$ cat src/rtl/menu_fsm.sv
// Game-phase controller ahead of the 3-2-1-GO countdown: menu navigation, mode select, start, play gating.
// Build option MENU_WRAP_EN: menu_sel wraps at both ends instead of saturating.
module menu_fsm #(
    parameter int NUM_OPTIONS   = 3,
    parameter int SEL_W         = 2,
    parameter int HOLD_FRAMES   = 3,
    parameter int ARM_TIMEOUT   = 4,
    parameter int RETURN_FRAMES = 120
) (
    input  logic             clk,
    input  logic             reset,
    input  logic             btn_up,
    input  logic             btn_down,
    input  logic             btn_confirm,
    input  logic             cd_active,
    input  logic             game_over,
    output logic [SEL_W-1:0] menu_sel,
    output logic [SEL_W-1:0] mode,
    output logic             start,
    output logic             menu_active,
    output logic             play_en,
    output logic             arm_fail,
    output logic [2:0]       state_dbg
);

    localparam logic [2:0] S_MENU  = 3'd0;
    localparam logic [2:0] S_ARM   = 3'd1;
    localparam logic [2:0] S_COUNT = 3'd2;
    localparam logic [2:0] S_PLAY  = 3'd3;
    localparam logic [2:0] S_OVER  = 3'd4;

    localparam int TIMER_MAX = (ARM_TIMEOUT > RETURN_FRAMES) ? ARM_TIMEOUT : RETURN_FRAMES;
    localparam int TW        = $clog2(TIMER_MAX + 1);
    localparam int HW        = $clog2(HOLD_FRAMES + 1);

    localparam logic [SEL_W-1:0] SEL_LAST  = SEL_W'(NUM_OPTIONS - 1);
    localparam logic [TW-1:0]    ARM_LAST  = TW'(ARM_TIMEOUT - 1);
    localparam logic [TW-1:0]    RET_LAST  = TW'(RETURN_FRAMES - 1);
    localparam logic [HW-1:0]    HOLD_LAST = HW'(HOLD_FRAMES - 1);

    logic [2:0]       state, state_n;
    logic [SEL_W-1:0] sel_n, mode_n;
    logic [TW-1:0]    timer, timer_n;
    logic [HW-1:0]    hold_cnt, hold_n;
    logic             armed, armed_n;
    logic             start_n, arm_fail_n;
    logic             up_q, down_q;
    logic             up_edge, down_edge;

    assign up_edge   = btn_up & ~up_q;
    assign down_edge = btn_down & ~down_q;
    assign state_dbg = state;

    always_comb begin
        state_n    = state;
        sel_n      = menu_sel;
        mode_n     = mode;
        timer_n    = timer;
        hold_n     = hold_cnt;
        armed_n    = armed;
        start_n    = 1'b0;
        arm_fail_n = arm_fail;
        case (state)
            S_MENU: begin
                // A confirm already held on entry must be released before it can count.
                if (!btn_confirm) armed_n = 1'b1;
                if (armed && btn_confirm) begin
                    if (hold_cnt == HOLD_LAST) begin
                        start_n    = 1'b1;
                        mode_n     = menu_sel;
                        arm_fail_n = 1'b0;
                        state_n    = S_ARM;
                        timer_n    = '0;
                        hold_n     = '0;
                        armed_n    = 1'b0;
                    end else begin
                        hold_n = hold_cnt + HW'(1);
                    end
                end else begin
                    hold_n = '0;
                end
                if (!start_n && hold_cnt == '0 && (up_edge ^ down_edge)) begin
                    if (up_edge) begin
                        if (menu_sel != '0) sel_n = menu_sel - SEL_W'(1);
`ifdef MENU_WRAP_EN
                        else                sel_n = SEL_LAST;
`endif
                    end else begin
                        if (menu_sel != SEL_LAST) sel_n = menu_sel + SEL_W'(1);
`ifdef MENU_WRAP_EN
                        else                      sel_n = '0;
`endif
                    end
                end
            end
            S_ARM: begin
                if (cd_active) begin
                    state_n = S_COUNT;
                end else if (timer == ARM_LAST) begin
                    arm_fail_n = 1'b1;
                    state_n    = S_MENU;
                    armed_n    = 1'b0;
                    hold_n     = '0;
                    timer_n    = '0;
                end else begin
                    timer_n = timer + TW'(1);
                end
            end
            S_COUNT: begin
                if (!cd_active) state_n = S_PLAY;
            end
            S_PLAY: begin
                if (game_over) begin
                    state_n = S_OVER;
                    timer_n = '0;
                end
            end
            S_OVER: begin
                if (timer == RET_LAST) begin
                    state_n = S_MENU;
                    armed_n = 1'b0;
                    hold_n  = '0;
                    timer_n = '0;
                end else begin
                    timer_n = timer + TW'(1);
                end
            end
            default: state_n = S_MENU;
        endcase
    end

    // Flags are registered from the next state so they line up with state itself.
    always_ff @(posedge clk or posedge reset) begin
        if (reset) begin
            state       <= S_MENU;
            menu_sel    <= '0;
            mode        <= '0;
            timer       <= '0;
            hold_cnt    <= '0;
            armed       <= 1'b0;
            start       <= 1'b0;
            arm_fail    <= 1'b0;
            menu_active <= 1'b1;
            play_en     <= 1'b0;
            up_q        <= 1'b0;
            down_q      <= 1'b0;
        end else begin
            state       <= state_n;
            menu_sel    <= sel_n;
            mode        <= mode_n;
            timer       <= timer_n;
            hold_cnt    <= hold_n;
            armed       <= armed_n;
            start       <= start_n;
            arm_fail    <= arm_fail_n;
            menu_active <= (state_n == S_MENU);
            play_en     <= (state_n == S_PLAY);
            up_q        <= btn_up;
            down_q      <= btn_down;
        end
    end

endmodule

$ cat config.mk
export PLATFORM = ihp-sg13g2
export DESIGN_NAME = menu_fsm
export DESIGN_NICKNAME = d
export VERILOG_FILES = /design/src/rtl/menu_fsm.sv
export SDC_FILE = /design/constraint.sdc
export NUM_CORES = 1
export LEC_CHECK = 0
export BUFFER_PORTS_ARGS = -buffer_cell sg13g2_buf_2
export CORE_UTILIZATION = 50
export CTS_BUF_LIST = sg13g2_buf_16
export CTS_CLUSTER_SIZE = 5
export DETAILED_ROUTE_END_ITERATION = 16
export GPL_ROUTABILITY_DRIVEN = 0
export HOLD_SLACK_MARGIN = 0.1
export PLACE_DENSITY = 0.79
export SKIP_LAST_GASP = 1
export SLEW_MARGIN = 20
export SYNTH_ARGS = -nofsm -noshare
export SYNTH_HDL_FRONTEND = slang
export SYNTH_SLANG_ARGS = --single-unit
export TNS_END_PERCENT = 50
$ cat constraint.sdc
create_clock -name clk -period 3.02 [get_ports clk]
set_input_delay 0.302 -clock clk [delete_from_list [all_inputs] [get_ports clk]]
set_output_delay 0.302 -clock clk [all_outputs]
set_load 0.005 [all_outputs]
Word level (Yosys, flattened, before mapping)
Cells that the tools add are included.

Flip-flop bits (word level): 23. Input bits: 7. Output and inout port bits: 11. Word-level logic and storage cells: 94.

Add/subtract/negate cells: 4. Equal/unequal tests: 16. Muxes and demuxes: 40. Bitwise operators: 5. Reduce and logical (&&, ||, !) cells: 17.

Operators by type and width (count): 7-bit 2-to-1 mux (6); 7-bit case mux with 4 select lines (1); 3-bit 2-to-1 mux (7); 2-bit 2-to-1 mux (8); 3-bit case mux with 5 select lines (1); 1-bit 2-to-1 mux (14); 2-bit inequality test, second input constant (7); 5-bit AND reduction (2); 3-bit by 2-bit == test with 1-bit output, second input constant (3); 4-bit AND reduction (2); 7-bit by 1-bit adder with 7-bit output, second input constant (1); 7-bit by 2-bit == test with 1-bit output, second input constant (1); 7-bit == test, second input constant (1); 3-bit logical NOT (2); 2-bit case mux with 3 select lines (1); 2-bit nonzero test (3); 2-bit by 1-bit adder with 2-bit output, second input constant (2); 4-bit nonzero test (1); 3-bit by 1-bit == test with 1-bit output, second input constant (1); 3-bit == test, second input constant (1); 1-bit logical AND (3); 1-bit case mux with 3 select lines (1); 3-bit AND reduction (1); 3-bit nonzero test (1); other kinds (9) (11).

Logic depth before layout (Yosys ltp)
Gate-level depths: netlist of run 1.

Depth in word-level cells: 8. Depth in mapped cells: 7. Gate-level depth less buffers: 5.

Least setup slack after synthesis of run 1
No wires, ideal clock.

Path kind: input to register. Start: input port btn_up. End: register menu_sel[1]. Library setup time: 0.117 ns. Arrival: 0.957 ns. Required time: 2.903 ns. Path slack: 1.947 ns. Cell stages on the path: 5. Buffers on the path: 0. Cells stage by stage: nor2b_1 -> xnor2_1 -> nor4_2 -> a21o_1 -> a21o_1.

Cells in the longest elaborated chain, start to end: 4. Elaborated cells on any way between the ends: 7. Classes of those cells: eq/ne (1); mux (1); bitwise (2); reduce/logical (3).

RTL lines: from (decl) (RTL line 12) `input logic btn_up,`; 1-bit AND * (RTL line 50) `assign up_edge = btn_up & ~up_q;`; 1-bit bitwise XOR (RTL line 82) `if (!start_n && hold_cnt == '0 && (up_edge ^ down_edge)) begin`; 1-bit logical AND (RTL line 82); 4-bit AND reduction (no source line); to (signal assigned) (RTL line 149) `menu_sel <= sel_n;`; to (decl) (RTL line 17) `output logic [SEL_W-1:0] menu_sel,`.

Mark *: on every way between the ends. The rest lies on a longest branch, timed or not. A chain may end at the register's enable or synchronous reset.

Worst setup path in the final report of run 1
Start: register state[0] (netlist: state_dbg[0]). End: register timer[5].

Cells in the longest elaborated chain, start to end: 3. Elaborated cells on any way between the ends: 11. Classes of those cells: eq/ne (7); mux (1); reduce/logical (3).

RTL lines: from (decl) (RTL line 41) `logic [2:0] state, state_n;`; from (signal assigned) (RTL line 148) `state <= state_n;`; 3-bit == test, or another cell as far along (RTL line 63) `case (state)`; 4-bit nonzero test (no source line) / 2-bit inequality test (equally long branches); 5-bit AND reduction (no source line); to (signal assigned) (RTL line 151) `timer <= timer_n;`; to (decl) (RTL line 43) `logic [TW-1:0] timer, timer_n;`.

Parallel ways exist; a longest one is shown, timed or not.

==> run_results.csv, run 1 <==
group,metric,value,unit
sta,drv_fanout,0,
placed_design,dp_cells,159,
pwr,powerDensity,471,mW/mm2
final_layout,drive_above_1_share,18.2,%
die,ioPinCount,18,
critical_path,crit_top_cell,"o21ai_1",
sta,timing.setup.tns,0,ns
synthesis,synth_top_area_share,49.6,%
sta,finalHoldViolCount,0,
final_layout,fin_util,61.4,%
critical_path,cp_max_fo,8,
critical_path,path_cells,"buf_1 > nor2_2 > nand2_1 > o21ai_1 > a21oi_1 > o21ai_1",
synthesis,synthTopCellsByArea,"dfrbpq_1 (50%), a21oi_1 (4.8%), o21ai_1 (4.8%)",
routing,wl,3440,um
final_layout,area_delta_synth_final,16.1,%
critical_path,slowest_delay,0.34,ns
routing,drt_iter0_markers,89,
sta,hold_slack,0.261,ns
final_layout,nNetsFinal,173,
sta,setup_viol,0,
critical_path,cpLargestDelayFamily,"compound AO/OA/AOI/OAI gates",
cts,clkSinkCount,23,
pwr,finalPower,1.24,mW
synthesis,synth_largest_area_cell,"dfrbpq_1",
synthesis,ys_warn_count,1,
routing,viasPerCell,6.15,
routing,drtPass1Iterations,4,
die,rows,17,
critical_path,start_kind,"register",
placed_design,io_buffers,17,
final_layout,final_cells,165,
die,coreArea,0.00429,mm2
grt,grt_overflow_total,0,
critical_path,critPathBufInv,1,
die,dieArea,0.0105,mm2
cts,cts_tree,"built",
critical_path,critical-path-slowest-cell,"o21ai_1",
synthesis,synth_seq_cells,23,
synthesis,synth.mux.area_fraction,3.36,%
job,drv_cap,0,
grt,grt_max_degree,9,
cts,cts_root_buf,"buf_16",
placed_design,place_hpwl,2710,um
cts,clk_path_buf_depth,2,
cts,h-tree-depth,2,
sta,worst_pin_slew,0.368,ns
min_path,worst_hold_path_type,"input port to register",
final_layout,antenna_cells,0,
synthesis,postSynthAreaPerCell,16.2,um2
synthesis,ys_types,31,
synthesis,synth_compound_area_share,13.5,%
sta,period_share,42.7,%
die,die_w,102,um
critical_path,worstSetupEndpointType,"register",
critical_path,crit_arrival,1.29,ns
cts,clk_pin_slew,0.02,ns
synthesis,syn_nets,147,
grt,antenna_found_initial,0,
final_layout,mostFrequentLayoutCell,"dfrbpq_1",
die,die_h,102,um
outcome,outcome,"complete, no violations",
cts,hold_buffers,0,
sta,rsz0062_at_grt,"false",
cts,cts_post_setup_buffers_inserted,0,
sta,period_needed,1.29,ns
cts,cts_resized,0,
cts,cts-buffers-inserted,5,
synthesis,synth_comb_area_leader,"simple AND/OR/NAND/NOR gates",
grt,grt_pass1_wl,5800,um
sta,slew_headroom,85.3,%
synthesis,netlist_instances,140,
pwr,static-leakage-power,124,nW
final_layout,mostFrequentLayoutCells,"dfrbpq_1 (23), buf_2 (17), inv_1 (15)",
critical_path,rrSetupSlack,1.73,ns
synthesis,synthesis.area,0.00227,mm2
sta,finClkSkew,0.00112,ns
cts,worstSkewPairLatency,0.13,ns
routing,ant_nets,0,
synthesis,synth_xor_area_share,1.28,%
routing,wl_per_cell,20.8,um
die,start_util,52.9,%
sta,max_freq,776,MHz
sta,drv_slew,0,
pwr,irDropWorstVdd,2160,uV
routing,drc,0,
grt,grtUsageTotal,4.94,%
die,well_tap_count,0,
synthesis,synth_sequential_area_ratio,49.6,%
synthesis,synth_simple_gate_area_share,26.0,%
routing,vias,1015,
critical_path,critical_path_class,"register to register",
critical_path,required,3.02,ns
grt,grt_pass1_vias,986,
==> metal layers <==
layer | track usage (%) | wire (um) | up-vias
Metal3 | 6.89 | 1410 | 22
Metal1 | - | - | 554
Metal5 | 0 | 17 | -
Metal2 | 13.8 | 1940 | 434
Metal4 | 0 | 61 | 5
==> Yosys cell counts <==
master,n
or2_1,2
mux2_2,2
nor2_2,1
a21o_1,3
a21oi_1,12
nand3b_1,1
or3_1,2
and2_1,3
nor3_1,3
nand4_1,3
or4_1,1
buf_8,2
mux2_1,2
nor2_1,10
nor2b_1,3
buf_2,2
nor3_2,2
dfrbpq_1,23
xnor2_1,2
or3_2,1
inv_1,14
a22oi_1,2
o21ai_1,12
nor4_2,1
a21oi_2,1
and4_1,1
a221oi_1,1
nor4_1,2
nand2b_1,5
nand2_1,11
nand3_1,10
==> power by group <==
group          internal [mW]  switching (mW)  total [mW]
registers              0.549          0.0513       0.600
logic                  0.141           0.171       0.312
clock network          0.242          0.0871       0.329
==> worst paths after layout <==
path | from | cells after the start | endpoint
min in group asynchronous | reset | 2 | armed
hold reg to reg | mode[1] | 2 | mode[1]
setup / recovery | state_dbg[0] | 6 | timer[5]
setup reg to reg | state_dbg[0] | 6 | timer[5]
hold / removal | btn_up | 1 | up_q
max in group asynchronous | reset | 4 | arm_fail
==> stage by stage <==
stage               cell area (um2)  setup slack (ns)
floorplan                      2270              1.95
global placement               2400              1.82
detailed placement             2400              1.77
CTS                            2630              1.76
global route                   2630              1.60
finish                         2630              1.73
==> layout make-up <==
class	count	area (um2)
Clock buffer	5	227
Clock inverter	1	5.44
Fill cell	209	1650
Inverter	14	76.2
Multi-Input combinational cell	99	1000
Sequential cell	23	1130
Timing Repair Buffer	23	198
==> cell families (layout without fill, tap and decap cells) <==
logic type	count (synthesis)	count (layout)
mux	4	4
xor+xnor	2	2
buf+inv	18	43
flops	23	23
compound gates	31	31
simple gates	62	62
==> state kept, by name, indices dropped and copies added (netlist names) <==
signal / count
arm_fail: 1
down_q: 1
mode: 2
play_en: 1
menu_sel: 2
up_q: 1
start: 1
state_dbg: 3
menu_active: 1
hold_cnt: 2
armed: 1
timer: 7
Power figures use the tool's default switching activity.
==> run 2, diff against run 1 <==
--- a/config.mk
+++ b/config.mk
@@ -12,7 +12,7 @@
 export DETAILED_ROUTE_END_ITERATION = 16
 export GPL_ROUTABILITY_DRIVEN = 0
 export HOLD_SLACK_MARGIN = 0.1
-export PLACE_DENSITY = 0.79
+export PLACE_DENSITY = 0.82
 export SKIP_LAST_GASP = 1
 export SLEW_MARGIN = 20
 export SYNTH_ARGS = -nofsm -noshare
==> constraint.sdc (replaced) <==
create_clock -name clk -period 1.1 [get_ports clk]
set_input_delay 0.11 -clock clk [delete_from_list [all_inputs] [get_ports clk]]
set_output_delay 0.11 -clock clk [all_outputs]
set_load 0.005 [all_outputs]
==> run_results.csv, run 2 (same netlist as run 1, synthesis figures left out) <==
group,metric,value,unit
outcome,outcome,"complete, no violations",
final_layout,multiInputGateArea,0.00103,mm2
final_layout,ff_latch_area,0.00113,mm2
pwr,power.internal,2.64,mW
critical_path,r2r-end,"armed",
placed_design,place_hpwl,3050,um
grt,grt_pass1_vias,1098,
routing,wl_metal4,149,um
sta,period_needed,1.09,ns
sta,drv_fanout,0,
die,ioPinCount,18,
grt,grt_overflow_total,0,
pwr,seq_power_share,46.5,%
sta,setup_viol,0,
cts,h-tree-depth,2,
grt,grt_max_degree,9,
min_path,whs_endpoint,"armed",
routing,drtPass1Iterations,4,
pwr,share_comb_of_total_power,28.2,%
sta,timing.setup.tns,0,ns
cts,cts-buffers-inserted,5,
sta,post-route-worst-setup-slack,0.00600,ns
final_layout,mostFrequentLayoutCells,"dfrbpq_1 (23), buf_2 (19), buf_1 (19)",
critical_path,crit_arrival,1.11,ns
routing,drt_iter0_markers,64,
sta,rsz0062_at_grt,"true",
final_layout,area_delta_synth_final,23.5,%
placed_design,io_buffers,17,
die,dieArea,0.0105,mm2
critical_path,start_kind,"register",
cts,cts_root_buf,"buf_16",
final_layout,antenna_cells,0,
routing,vias,1101,
die,die_w,102,um
final_layout,largest_reg_flops,7,
critical_path,worstSetupEndpointType,"register",
critical_path,path_cells,"nand3_1 > nor3_2 > a221oi_1 > buf_2 > buf_1 > o21ai_1 > nand2_1",
final_layout,nFillCells,212,
routing,wl_per_cell,21.8,um
sta,drv_slew,0,
grt,antenna_found_initial,0,
critical_path,r2r_cells,7,
routing,ant_nets,0,
routing,viasPerCell,6.05,
job,drv_cap,0,
critical_path,rrSetupSlack,0.006,ns
critical_path,critPathBufInv,2,
sta,worst_pin_slew,0.242,ns
sta,max_freq,914,MHz
min_path,hp-start,"btn_confirm",
critical_path,critical-path-slowest-cell,"dfrbpq_1",
pwr,irDropWorstVdd,14100,uV
final_layout,largest-register,"timer",
die,start_util,52.9,%
routing,drc,0,
die,coreArea,0.00429,mm2
cts,clk_pin_slew,0.02,ns
pwr,static-leakage-power,111,nW
routing,wl,3960,um
sta,period_share,99.5,%
critical_path,slowest_delay,0.23,ns
min_path,worst_hold_path_type,"input port to register",
cts,clkSinkCount,23,
routing,metal2_length,2330,um
cts,worstSkewPairLatency,0.13,ns
critical_path,r2r-start,"timer[2]",
pwr,powerDensity,1270,mW/mm2
routing,metal3WireLength,1480,um
grt,grtUsageTotal,5.61,%
sta,finalHoldViolCount,0,
sta,finClkSkew,0.000600,ns
placed_design,dp_slack,0.00604,ns
pwr,p_sw_share,26.0,%
die,die_h,102,um
cts,cts_tree,"built",
cts,clk_path_buf_depth,2,
min_path,holdPathStages,3,
die,well_tap_count,0,
sta,slew_headroom,90.4,%
placed_design,placed_cell_area,0.00247,mm2
final_layout,mostFrequentLayoutCell,"dfrbpq_1",
critical_path,cpLargestDelayFamily,"simple AND/OR/NAND/NOR gates",
final_layout,nNetsFinal,190,
pwr,switching_power,0.926,mW
final_layout,drive_above_1_share,19.8,%
pwr,p_clk_share,25.3,%
critical_path,required,1.11,ns
critical_path,critical_path_class,"register to register",
die,rows,17,
final_layout,fin_area,0.00280,mm2
critical_path,cp_max_fo,7,
grt,grt_pass1_wl,6440,um
-- run 2: cell type report --
type | instances | area share (%)
clock buffer | 5 | 8.09
clock inverter | 1 | 0.194
inverter | 14 | 2.72
multi-input combinational | 99 | 36.6
sequential | 23 | 40.2
timing repair buffer | 40 | 12.2
-- run 2: what timing repair did --
item,4_1_cts,5_1_grt
endpoints found under the hold margin,2,0
gates resized for setup,0,5
setup buffers,1,4
endpoints found under the setup margin,2,10
hold buffers,2,0
pin swaps,1,2
-- run 2: worst max path at each step --
stage	end	depth (start not counted)	slack, ns	from
after floorplan	armed	5	0.11	timer[2]
after detailed placement	hold_cnt[1]	4	0.006	timer[3]
after global routing	armed	7	-0.04	timer[2]
after global placement	hold_cnt[0]	4	0.05	timer[3]
after CTS	timer[6]	6	0.005	state_dbg[1]
final	armed	7	0.006	timer[2]
-- run 2: power by group through the flow --
stage               clock [mW]  combinational [mW]  sequential (mW)
floorplan                    0               0.653             1.64
global placement             0               0.868             1.65
detailed placement           0               0.912             1.66
CTS                      0.914               0.934             1.66
global route             0.948                1.11             1.69
finish                   0.902                1.01             1.66
-- run 2: worst min-delay path, cell delays in order --
cell and delay, ns:
buf_2 0.06, or3_1 0.08, nand2_1 0.04
-- run 2: per-stage QoR --
stage	hold slack, ns	utilization (%)	power, mW	instances
detailed placement	0.207	57.7	2.58	169
CTS	0.188	64.1	3.50	178
floorplan	0.142	-	2.29	140
global route	0.196	65.4	3.75	182
global placement	0.207	57.7	2.51	169
finish	0.195	65.4	3.56	182
-- run 2: layer usage --
metal | share of wire, % | GRT usage [%] | vias to the layer above
Metal5 | 0 | 0 | -
Metal4 | 3.8 | 0 | 0
Metal3 | 37 | 7.54 | 30
Metal2 | 59 | 16.1 | 486
Metal1 | - | - | 585
